===== config.mk =====
export PLATFORM = ihp-sg13g2
export DESIGN_NAME = grid_color_ctrl
export DESIGN_NICKNAME = d
export VERILOG_FILES = /design/src/rtl/grid_color_ctrl.sv
export SDC_FILE = /design/constraint.sdc
export NUM_CORES = 1
export LEC_CHECK = 0
export ABC_AREA = 0
export BUFFER_PORTS_ARGS = -buffer_cell sg13g2_buf_2
export CELL_PAD_IN_SITES_DETAIL_PLACEMENT = 1
export CELL_PAD_IN_SITES_GLOBAL_PLACEMENT = 2
export CORE_ASPECT_RATIO = 0.8
export CORE_MARGIN = 17
export CORE_UTILIZATION = 47
export DETAILED_ROUTE_END_ITERATION = 7
export GPL_ROUTABILITY_DRIVEN = 0
export HOLD_SLACK_MARGIN = 0.12
export PLACE_DENSITY_LB_ADDON = 0.1
export SLEW_MARGIN = 5
export SYNTH_ARGS = -nofsm -noshare
export SYNTH_HDL_FRONTEND = slang
export SYNTH_SLANG_ARGS = --single-unit
export TNS_END_PERCENT = 30

===== constraint.sdc =====
create_clock -name clk -period 2.2 [get_ports clk]
set_clock_uncertainty 0.05 [all_clocks]
set_input_delay 0.33 -clock clk [delete_from_list [all_inputs] [get_ports clk]]
set_output_delay 0.33 -clock clk [all_outputs]
set_load 0.02 [all_outputs]

===== src/rtl/grid_color_ctrl.sv =====
// grid_color_ctrl: 4x4 board colour store with cursor, paint, clear sequence and cursor blink.
// dirColor is a pure combinational lookup so the VGA scan sees the store with no latency.
module grid_color_ctrl #(
    parameter int             AW            = 4,
    parameter int             DW            = 3,
    parameter logic [DW-1:0]  DEFAULT_COLOR = 3'b000,
    parameter int             BLINK_FRAMES  = 30
) (
    input  logic          clk,
    input  logic          rst,
    input  logic          frame_tick,
    input  logic          btn_up,
    input  logic          btn_down,
    input  logic          btn_left,
    input  logic          btn_right,
    input  logic          btn_paint,
    input  logic          btn_clear,
    input  logic [DW-1:0] color_sel,
    input  logic [AW-1:0] posicion,
    output logic [DW-1:0] dirColor,
    output logic [AW-1:0] cursor,
    output logic          busy
);
    typedef enum logic {IDLE, CLEAR} state_t;

    localparam logic [5:0] BLINK_MAX = 6'(BLINK_FRAMES - 1);

    logic [DW-1:0] r_cells [16];
    logic [1:0]    r_col, r_row;
    logic [5:0]    r_prev;
    state_t        r_state;
    logic          r_busy;
    logic [AW-1:0] r_clr_addr;
    logic [5:0]    r_blink_cnt;
    logic          r_blink_on;

    logic [5:0]    w_btn, w_ev;
    state_t        w_state_nxt;
    logic          w_we;
    logic [AW-1:0] w_waddr;
    logic [DW-1:0] w_wdata;
    logic [1:0]    w_col_nxt, w_row_nxt;
    logic [AW-1:0] w_clr_nxt;
    logic [AW-1:0] w_cursor;
    logic [DW-1:0] w_cell;

    assign w_btn    = {btn_up, btn_down, btn_left, btn_right, btn_paint, btn_clear};
    assign w_ev     = w_btn & ~r_prev;
    // index = 15 - 4*col - row is just the bitwise inverse of {col,row}
    assign w_cursor = ~{r_col, r_row};
    assign cursor   = w_cursor;
    assign busy     = r_busy;
    assign w_cell   = r_cells[posicion];
    assign dirColor = (r_blink_on && posicion == w_cursor) ? ~w_cell : w_cell;

    always_comb begin
        w_state_nxt = r_state;
        w_we        = 1'b0;
        w_waddr     = w_cursor;
        w_wdata     = color_sel;
        w_col_nxt   = r_col;
        w_row_nxt   = r_row;
        w_clr_nxt   = r_clr_addr;
        if (r_state == IDLE) begin
            if (w_ev[0]) begin
                w_state_nxt = CLEAR;
                w_clr_nxt   = '0;
            end else if (w_ev[1]) begin
                w_we = 1'b1;
            end else if (w_ev[5]) begin
                w_row_nxt = r_row - 2'd1;
            end else if (w_ev[4]) begin
                w_row_nxt = r_row + 2'd1;
            end else if (w_ev[3]) begin
                w_col_nxt = r_col - 2'd1;
            end else if (w_ev[2]) begin
                w_col_nxt = r_col + 2'd1;
            end
        end else begin
            w_we        = 1'b1;
            w_waddr     = r_clr_addr;
            w_wdata     = DEFAULT_COLOR;
            w_clr_nxt   = r_clr_addr + 1'b1;
            w_state_nxt = (r_clr_addr == '1) ? IDLE : CLEAR;
        end
    end

    always_ff @(posedge clk) begin
        if (!rst) begin
            for (int i = 0; i < 16; i++) r_cells[i] <= DEFAULT_COLOR;
            r_col       <= '0;
            r_row       <= '0;
            r_prev      <= '0;
            r_state     <= IDLE;
            r_busy      <= 1'b0;
            r_clr_addr  <= '0;
            r_blink_cnt <= '0;
            r_blink_on  <= 1'b0;
        end else begin
            if (w_we) r_cells[w_waddr] <= w_wdata;
            r_col      <= w_col_nxt;
            r_row      <= w_row_nxt;
            r_prev     <= w_btn;
            r_state    <= w_state_nxt;
            r_busy     <= (w_state_nxt == CLEAR);
            r_clr_addr <= w_clr_nxt;
            if (frame_tick) begin
                if (r_blink_cnt == BLINK_MAX) begin
                    r_blink_cnt <= '0;
                    r_blink_on  <= ~r_blink_on;
                end else begin
                    r_blink_cnt <= r_blink_cnt + 6'd1;
                end
            end
        end
    end
endmodule

* Word-level counts from Yosys, hierarchy flattened *
Memories as Yosys holds them, arrays and structs flattened.
Index checks and enable logic that the tools add are counted.
Widths: inputs -> output; s select.

word-level totals
  bits in writable memories = 48
  output and inout bits = 8
  flip-flop bits (word level) = 22
  word-level logic and storage cells = 58
  memories kept = 1
  input port bits = 16

memory list
  name     depth  width  read ports  clocked after memory_dff  write ports  RTL line  RTL
  r_cells  16     3      1           0                         16           28        logic [DW-1:0] r_cells [16];

cells by class
  equal/unequal tests = 3
  bitwise gates (word level) = 10
  mux-type cells = 23
  add/subtract/negate cells = 6
  reductions and logical operators = 8

operators with widths
  kind                 number
  $mux 4               4
  $mux 1               11
  $mux 3               3
  $mux 2               4
  $add 6x1->6 const B  1
  $and 6x6->6          1
  $eq 6x5->1 const B   1
  $mux 6               1
  $not 1->1            6
  $not 6->6            1
  $reduce_and 6->1     1
  $reduce_bool 2->1    3
  $add 2x1->2 const B  2
  $add 4x1->4 const B  1
  $eq 4x4->1           1
  $eq 4x4->1 const B   1
  $not 4->4            1
  $reduce_and 4->1     1
  $sub 2x1->2 const B  2
  $not 3->3            1
  $reduce_or 3->1      1
  $reduce_and 2->1     1
  $logic_and 1x1->1    1

* Depth between registers and ports, before layout *
Gate-level depths: netlist (run 1).

  depth after elaboration = 10
  depth in mapped cells = 7
  mapped depth without buffers = 5

* Least setup slack after synthesis (run 1) *
Ideal clock, no wire load.

  kind = input port to output port
  from = input port posicion[2]
  to = output port dirColor[0]
  stages on the path = 6
  slack = 617 ps
  path buffers = 2
  arrival time = 1203 ps
  cell sequence = buf_2 > buf_4 > mux4_1 > a22oi_1 > nand3_1 > xor2_1

between the ends
  longest elaborated chain between the ends = 3
  elaborated cells on any way between the ends = 5
  those cells by class = eq/ne: 1; mux: 1; bitwise: 1; reduce/logical: 1; memory: 1

ends and longest elaborated chain
  item                                                   RTL line  RTL
  start, declared                                        19        input logic [AW-1:0] posicion,
  $mem_v2 16x3 / $eq 4x4->1 (equally long branches)      n/a
  $not 3->3 / $logic_and 1x1->1 (equally long branches)  54        assign dirColor = (r_blink_on && posicion == w_cursor) ? ~w_cell : w_cell;
  $mux 3 *                                               54
  end, declared                                          20        output logic [DW-1:0] dirColor,

Mark *: on every way between the ends. The rest lies on a longest branch, timed or not.

* Worst setup path after layout (run 1) *
  from = input port posicion[2]
  to = output port dirColor[2]

The elaborated chain is that of the path after synthesis.

==> results of run 1 <==
==> through the flow <==
stage	hold WS (ns)	total power [mW]
2_1_floorplan	0.238	1.95
5_1_grt	0.154	3.02
4_1_cts	0.131	2.93
3_3_place_gp	0.252	1.98
3_5_place_dp	0.251	1.98
6_report	0.168	2.91
==> power by group through the flow <==
stage	clock network (mW)	logic [mW]	registers, mW
3_3_place_gp	0	0.186	1.79
2_1_floorplan	0	0.170	1.78
6_report	0.940	0.198	1.77
4_1_cts	0.963	0.197	1.77
5_1_grt	1.02	0.219	1.77
3_5_place_dp	0	0.189	1.79
==> cell type report <==
cell class                      count  share of cell area (%)
Sequential cell                    70                    42.2
Clock inverter                     10                   0.669
Multi-Input combinational cell    251                    39.6
Tie cell                           70                    6.25
Timing Repair Buffer               51                    5.93
Inverter                            8                   0.558
Clock buffer                       17                    4.82
==> worst max-delay path: stages <==
cell	delay, ns
buf_2	0.14
buf_4	0.21
mux4_1	0.25
a22oi_1	0.09
nand3_1	0.14
xor2_1	0.12
buf_2	0.11
==> cells in the mapped netlist <==
cell type       n
a21o_1          1
a21oi_1         8
a22oi_1         5
and2_1         57
and3_1          2
buf_1          13
buf_16          2
buf_2           3
buf_4           7
buf_8           4
dfrbpq_1       70
dlygate4sd1_1   1
inv_1           7
inv_2           1
mux2_1         49
mux4_1         12
nand2_1        12
nand2_2         4
nand2b_1        5
nand2b_2        3
nand3_1        14
nand3b_1        6
nand4_1         2
nor2_1         20
nor2_2          1
nor2b_1         8
nor2b_2         4
nor3_1          1
nor3_2          2
nor4_1          2
o21ai_1        10
or2_1           3
or3_1           1
tiehi           1
xnor2_1        10
xor2_1          9
==> worst min-delay path by stage <==
stage / slack, ns / startpoint / endpoint
after floorplan: 0.24 / r_blink_cnt[0]$_SDFFE_PN0P_ / r_blink_cnt[0]$_SDFFE_PN0P_
after global placement: 0.25 / r_blink_cnt[0]$_SDFFE_PN0P_ / r_blink_cnt[0]$_SDFFE_PN0P_
after detailed placement: 0.25 / r_blink_cnt[0]$_SDFFE_PN0P_ / r_blink_cnt[0]$_SDFFE_PN0P_
after CTS: 0.13 / frame_tick / r_blink_cnt[0]$_SDFFE_PN0P_
after global routing: 0.15 / rst / busy$_SDFF_PN0_
final: 0.17 / rst / r_prev[0]$_SDFF_PN0_
==> layer usage <==
metal	global-route usage [%]	vias to the layer above	part of all wire, %
Metal5	0	-	0.055
Metal4	0	2	0.70
Metal3	13.2	18	48
Metal2	16.3	1182	51
Metal1	-	1433	-
==> cells in the final DEF, fill, tap and decap left out, drive strengths merged <==
cell type    count
and3             2
tiehi           70
xor2             9
or2              3
nor2            21
buf             61
nor3             3
mux4            12
a21o             1
dfrbpq          70
nand2b           8
a22oi            5
a21oi            8
o21ai           10
dlygate4sd3      7
nand3           14
nor2b           12
mux2            49
nand4            2
nand2           16
xnor2           10
and2            57
nor4             2
inv             18
nand3b           6
or3              1
==> cells by family (layout without fill, tap and decap cells) <==
| kind of cell | after synthesis | after routing |
|---|---|---|
| AO/OA/AOI/OAI | 24 | 24 |
| XOR/XNOR | 19 | 19 |
| buffers and inverters | 38 | 86 |
| flip-flops | 70 | 70 |
| multiplexers | 61 | 61 |
| other | 1 | 70 |
| AND/OR/NAND/NOR | 147 | 147 |
==> sequential cells by signal, indices dropped and copies added (netlist names) <==
name and flops:
r_blink_cnt 6, r_col 2, r_row 2, r_clr_addr 4, r_cells 48, r_blink_on 1, busy 1, r_prev 6
==> reports/results.ini, run 1 <==
[status]
status=finished, violations left
violations=max-fanout violations

[pwr]
combPwrFrac_pct=6.8
powerDensity_mw_per_mm2=358
seqPwrFrac_pct=60.9
p_sw_mw=0.503
peakVddDrop_v=0.00381
p_int_mw=2.41
netSwitchingFraction_pct=17.3
power_leakage_nw=399
clock_power_share_pct=32.3

[detailed_routing]
wirelength_metal2_um=6490
wl_metal4_um=88
drt_wl_total_um=12700
avgViaCountPerCell=5.52
drc=0
ant_nets=0
wl_metal3_um=6070
dr.first_iter.drc_count=143
dr.pass1.iters=4
wl_per_cell_um=26.5
vias=2635

[cts]
ctsHoldBuffers=6
cts_made_buffers=17
clk_pin_slew_worst_paths_ns=0.03
clock_latency_ns=0.34
cts.sinks=70
post-cts-setup-buffers=0
cts-root-buf=buf_4
cts_resized=0
ctsHtreeMaxLevel=4
clockBufferDepth=2
cts_tree=built

[synthesis]
synth_largest_area_cell=dfrbpq_1
synthDistinctLibCells=36
ys_seq_elements=70
yosysTopAreaCellShare_pct=48.1
synth_area_leaders=dfrbpq_1 (48%), mux2_1 (12%), and2_1 (7.3%)
synth.yosys.warnings=1
synth_seq_area_share_pct=48.1
synth-compound-area-share_pct=3.23
netlist_instances=360
syn_area_per_cell_um2=19.8
synth_xor_area_share_pct=3.87
yosys.area_share.simple_pct=19.2
synth_comb_area_leader=simple AND/OR/NAND/NOR gates
synth_area_mm2=0.00713
muxShareOfSynthArea_pct=18.9

[placement]
port_buffers=23
dp_slack_ns=0.440
placed_area_mm2=0.00757
dp_cells=443
hpwl_um=9630

[flow_run]
cap_viol_max_count=0

[timing]
min_period_ns=1.76
post-route-period-util_pct=80.2
drv_fanout=1
report.final.slew_viol_count=0
maxSlewHeadroom_pct=85.1
tightest_slew_ns=0.375
worst_slack_ns=0.435
setup_viol=0
rsz0062_at_grt=no
hold_viol=0
fin_tns_setup_ns=0
fmax_ghz=0.567

[floorplan]
die_w_um=172
initial_core_util_pct=49.1
dieArea_mm2=0.0247
ioPinCount=24
taps=0
fp-row-count=28
placeableCoreArea_mm2=0.0145
fp.dieH_um=144

[finish]
fillers=917
multi_input_area_mm2=0.00322
diodes=0
final_cells=477
layout-drive-gt1-share_pct=11.7
nets=485
utilization_pct=56.0
synthToLayoutAreaGrowth_pct=14.1
design_area_mm2=0.00813
ff_latch_area_mm2=0.00343

[global_route]
overflow=0
grt_pass1_vias=2963
grt_max_degree=17
grt_first_pass_wirelength_um=20200
grt_usage_pct=7.34
antenna_found_initial=0

[critical_path]
r2r-end=r_cells[13][2]$_SDFFCE_PN0P_
cp-startpoint=posicion[2]
regToRegStartpoint=busy$_SDFF_PN0_
crit_path_end=dirColor[2]
critPathCaptureType=output port
rr_worst_depth=7
r2r_setup_slack_ns=0.65
cp_max_fo=8
crit_type=in2out
cp.required_ns=1.82
arrival_ns=1.38
startpoint_type=primary input

[worst_hold_path]
min_path_type=in2reg
min_path_cells=2

No activity file was read; power rests on OpenSTA's default activity.
==> run 2, diff against run 1 <==
- CORE_UTILIZATION: 47 -> 43
- clock period: 2.2 -> 1.8 ns (I/O delays scaled with it)
==> run 2 against run 1 <==
The run still ends with max-fanout violations unresolved. Sequential share of layout area shrank 1.9 points. Critical path depth shrank 2. Flip-flop and latch count is the same. Non-clock buffer count is 3 higher. Global-route usage about the same. First-iteration DRC count shrank 26%. Critical path type is now reg2out.
==> reports/results.ini, run 2 (synthesis gave the netlist of run 1 again) <==
[status]
status=finished, violations left
violations=max-fanout violations

[worst_hold_path]
min_path_type=in2reg
min_path_cells=3

[floorplan]
fp-row-count=29
placeableCoreArea_mm2=0.0157
initial_core_util_pct=45.3
dieArea_mm2=0.0265
die_w_um=178
fp.dieH_um=149
ioPinCount=24
taps=0

[cts]
ctsHtreeMaxLevel=4
post-cts-setup-buffers=0
ctsHoldBuffers=7
cts_resized=0
cts.sinks=70
cts_made_buffers=17
clock_latency_ns=0.30
cts-root-buf=buf_8
cts_tree=built
clk_pin_slew_worst_paths_ns=0.03
clockBufferDepth=2

[critical_path]
worstPathCellList=xnor2_1, nor4_1, buf_1, xor2_1, buf_2
cp.required_ns=1.48
critPathCaptureType=output port
slowest_stage=dfrbpq_1
cp_max_fo=7
arrival_ns=1.33
rr_worst_depth=6
crit_type=reg2out
startpoint_type=register
max_stage_delay_ns=0.30

[timing]
drv_fanout=1
maxSlewHeadroom_pct=86.2
fmax_ghz=0.608
setup_viol=0
fin_tns_setup_ns=0
hold_viol=0
post-route-period-util_pct=91.4
rsz0062_at_grt=no
min_period_ns=1.65
report.final.slew_viol_count=0
tightest_slew_ns=0.347

[detailed_routing]
drc=0
dr.first_iter.drc_count=106
avgViaCountPerCell=5.57
wl_per_cell_um=27.8
vias=2675
drt_wl_total_um=13300
dr.pass1.iters=6
ant_nets=0

[global_route]
antenna_found_initial=0
gr-usage-metal4_pct=0
overflow=0
metal3_usage_pct=12.5
grt_pass1_vias=2964
grt_first_pass_wirelength_um=21200
grt_max_degree=17
use_metal2_pct=17.6
grt.busiest_layer=Metal2
grt_usage_pct=7.38

[flow_run]
cap_viol_max_count=0

[finish]
multi_input_area_mm2=0.00322
ff_latch_area_mm2=0.00343
layout-drive-gt1-share_pct=12.1
fillers=1001
largest_reg_flops=48
diodes=0
synthToLayoutAreaGrowth_pct=19.4
reg.largest.list=r_cells (48), r_blink_cnt (6), r_prev (6)
nets=488
regMostFlops=r_cells
final_cells=480
final_cell_mix=dfrbpq_1 (70), tiehi (70), and2_1 (57)

[placement]
port_buffers=23
dp_cells=446
hpwl_um=9710

[pwr]
powerDensity_mw_per_mm2=509
power_leakage_nw=463
peakVddDrop_v=0.00297

-- run 2: cell types whose count changed in the layout (fill, tap and decap cells not counted) --
cell,before,now
buf_16,0,16
buf_8,16,1
buf_2,23,26
buf_1,20,21
buf_4,2,0
-- run 2: metal layers --
metal	up-vias	share of wire, %	wire length (µm)
Metal2	1219	52	6910
Metal4	0	0.55	73
Metal1	1442	-	-
Metal3	14	48	6360
Metal5	-	0	0
-- run 2: stage by stage --
| step | utilization, % | worst slack [ns] | power, mW | hold WS [ns] | area (µm²) |
|---|---|---|---|---|---|
| 6_report | 54.1 | 0.155 | 4.33 | 0.215 | 8510 |
| 5_1_grt | 54.1 | 0.0789 | 4.48 | 0.218 | 8510 |
| 4_1_cts | 54.1 | 0.127 | 4.37 | 0.208 | 8510 |
| 3_5_place_dp | 48.3 | 0.233 | 2.42 | 0.253 | 7590 |
| 3_3_place_gp | 48.3 | 0.254 | 2.42 | 0.250 | 7590 |
| 2_1_floorplan | - | 0.337 | 2.39 | 0.238 | 7630 |
-- run 2: final timing paths --
path	from	end	slack (ns)
worst max-delay path	r_row[1]$_SDFFE_PN0P_	dirColor[2]	0.15
worst min-delay path	color_sel[0]	r_cells[1][0]$_SDFFCE_PN0P_	0.21
worst max register to register	busy$_SDFF_PN0_	r_cells[11][2]$_SDFFCE_PN0P_	0.41
worst min register to register	r_blink_cnt[0]$_SDFFE_PN0P_	r_blink_cnt[0]$_SDFFE_PN0P_	0.26
-- run 2: layout make-up --
type                            instances  share of cell area [%]
Clock buffer                           17                    8.80
Clock inverter                         10                   0.640
Inverter                                8                   0.533
Multi-Input combinational cell        251                    37.9
Sequential cell                        70                    40.3
Tie cell                               70                    5.97
Timing Repair Buffer                   54                    5.90
-- run 2: critical path, delay by kind of cell (launching register included) --
family | cells | cell delay, ns
xor+xnor | 2 | 0.28
buf+inv | 2 | 0.30
flops | 1 | 0.30
simple gates | 1 | 0.17
-- run 2: power by group --
| part | switching [mW] | internal, mW | total (mW) |
|---|---|---|---|
| Sequential | 0.0221 | 2.15 | 2.17 |
| Combinational | 0.134 | 0.111 | 0.246 |
| Clock | 0.571 | 1.35 | 1.92 |
==> run 3, diff against run 2 <==
- CORE_UTILIZATION: 43 -> 30
==> run 3 against run 2 <==
The flow still finishes with violations (max-fanout violations). Register-to-register slack is essentially flat. Clock power about the same. Flip-flop and latch count stayed put. Largest power group unchanged.
==> reports/results.ini, run 3 (synthesis gave the netlist of run 1 again) <==
[status]
status=finished, violations left
violations=max-fanout violations

[critical_path]
worstPathCellList=xnor2_1, nor4_1, buf_1, xor2_1, buf_2
critPathCaptureType=output port
cp.required_ns=1.48
cp_top_family=flip-flops
crit_buf_inv=2
max_stage_delay_ns=0.31
crit_type=reg2out
arrival_ns=1.33
slowest_stage=dfrbpq_1
cp_max_fo=7
startpoint_type=register

[finish]
nets=487
design_area_mm2=0.00852
diodes=0
final_cell_mix=dfrbpq_1 (70), tiehi (70), and2_1 (57)
largest_reg_flops=48
regMostFlops=r_cells
layout-drive-gt1-share_pct=12.1
reg.largest.list=r_cells (48), r_blink_cnt (6), r_prev (6)
synthToLayoutAreaGrowth_pct=19.6
utilization_pct=37.5
final_cells=479

[floorplan]
placeableCoreArea_mm2=0.0227
dieArea_mm2=0.0355
initial_core_util_pct=31.3
fp-row-count=35
fp.dieH_um=172
ioPinCount=24
die_w_um=206
taps=0

[cts]
ctsHtreeMaxLevel=4
cts.sinks=70
cts_resized=0
clk_pin_slew_worst_paths_ns=0.03
ctsHoldBuffers=7
clockBufferDepth=2
cts_made_buffers=17
post-cts-setup-buffers=0
cts-root-buf=buf_8
cts_tree=built
clock_latency_ns=0.29

[detailed_routing]
drc=0
dr.first_iter.drc_count=89
wl_per_cell_um=28.3
drt_wl_total_um=13600
ant_nets=0
avgViaCountPerCell=5.52
vias=2642
dr.pass1.iters=4

[placement]
dp_slack_ns=0.206
hpwl_um=10200
placed_area_mm2=0.00761
dp_cells=445
port_buffers=23

[global_route]
overflow=0
grt_pass1_vias=3051
antenna_found_initial=0
grt_max_degree=17
grt_usage_pct=5.54
grt_first_pass_wirelength_um=21100

[timing]
post-route-period-util_pct=91.4
tightest_slew_ns=0.328
drv_fanout=1
rsz0062_at_grt=no
hold_viol=0
min_period_ns=1.65
maxSlewHeadroom_pct=86.9
worst_slack_ns=0.154
fin_tns_setup_ns=0
setup_viol=0
fmax_ghz=0.608
report.final.slew_viol_count=0

[worst_hold_path]
min_path_type=in2reg

[pwr]
peakVddDrop_v=0.00674
power_leakage_nw=900
powerDensity_mw_per_mm2=510

[flow_run]
cap_viol_max_count=0

run 3: per-stage QoR:
step / hold WS [ns] / total power [mW]
floorplan: 0.238 / 2.39
global placement: 0.252 / 2.43
detailed placement: 0.257 / 2.43
CTS: 0.156 / 4.40
global route: 0.160 / 4.50
finish: 0.160 / 4.35
run 3: routing by layer:
layer / vias to the layer above / part of all wire, % / global-route usage [%] / wire length, µm
Metal2: 1185 / 50 / 12.6 / 6710
Metal4: 0 / 1.2 / 0 / 168
Metal3: 16 / 49 / 9.80 / 6670
Metal1: 1441 / - / - / -
Metal5: - / 0 / 0 / 0
run 3: power by group:
part	internal (mW)	switching [mW]	total, mW
clock	1.34	0.589	1.93
combinational	0.112	0.132	0.245
sequential	2.15	0.0229	2.17
run 3: final cells by class:
type	instances	area, µm²
multi-input cells	251	3220
tie cells	70	508
inverters	8	45.4
clock inverters	10	54.4
fillers	1538	14200
repair buffers	53	515
flip-flops and latches	70	3430
clock buffers	17	749
run 3: path summary, 6_finish.rpt:
check | slack (ns) | depth (start not counted) | endpoint | from
worst max-delay path | 0.15 | 5 | dirColor[1] | r_row[1]$_SDFFE_PN0P_
worst max register to register | 0.40 | 5 | r_cells[15][0]$_SDFFCE_PN0P_ | busy$_SDFF_PN0_
worst min register to register | 0.27 | 2 | r_blink_cnt[0]$_SDFFE_PN0P_ | r_blink_cnt[0]$_SDFFE_PN0P_
worst min-delay path | 0.16 | 2 | busy$_SDFF_PN0_ | rst
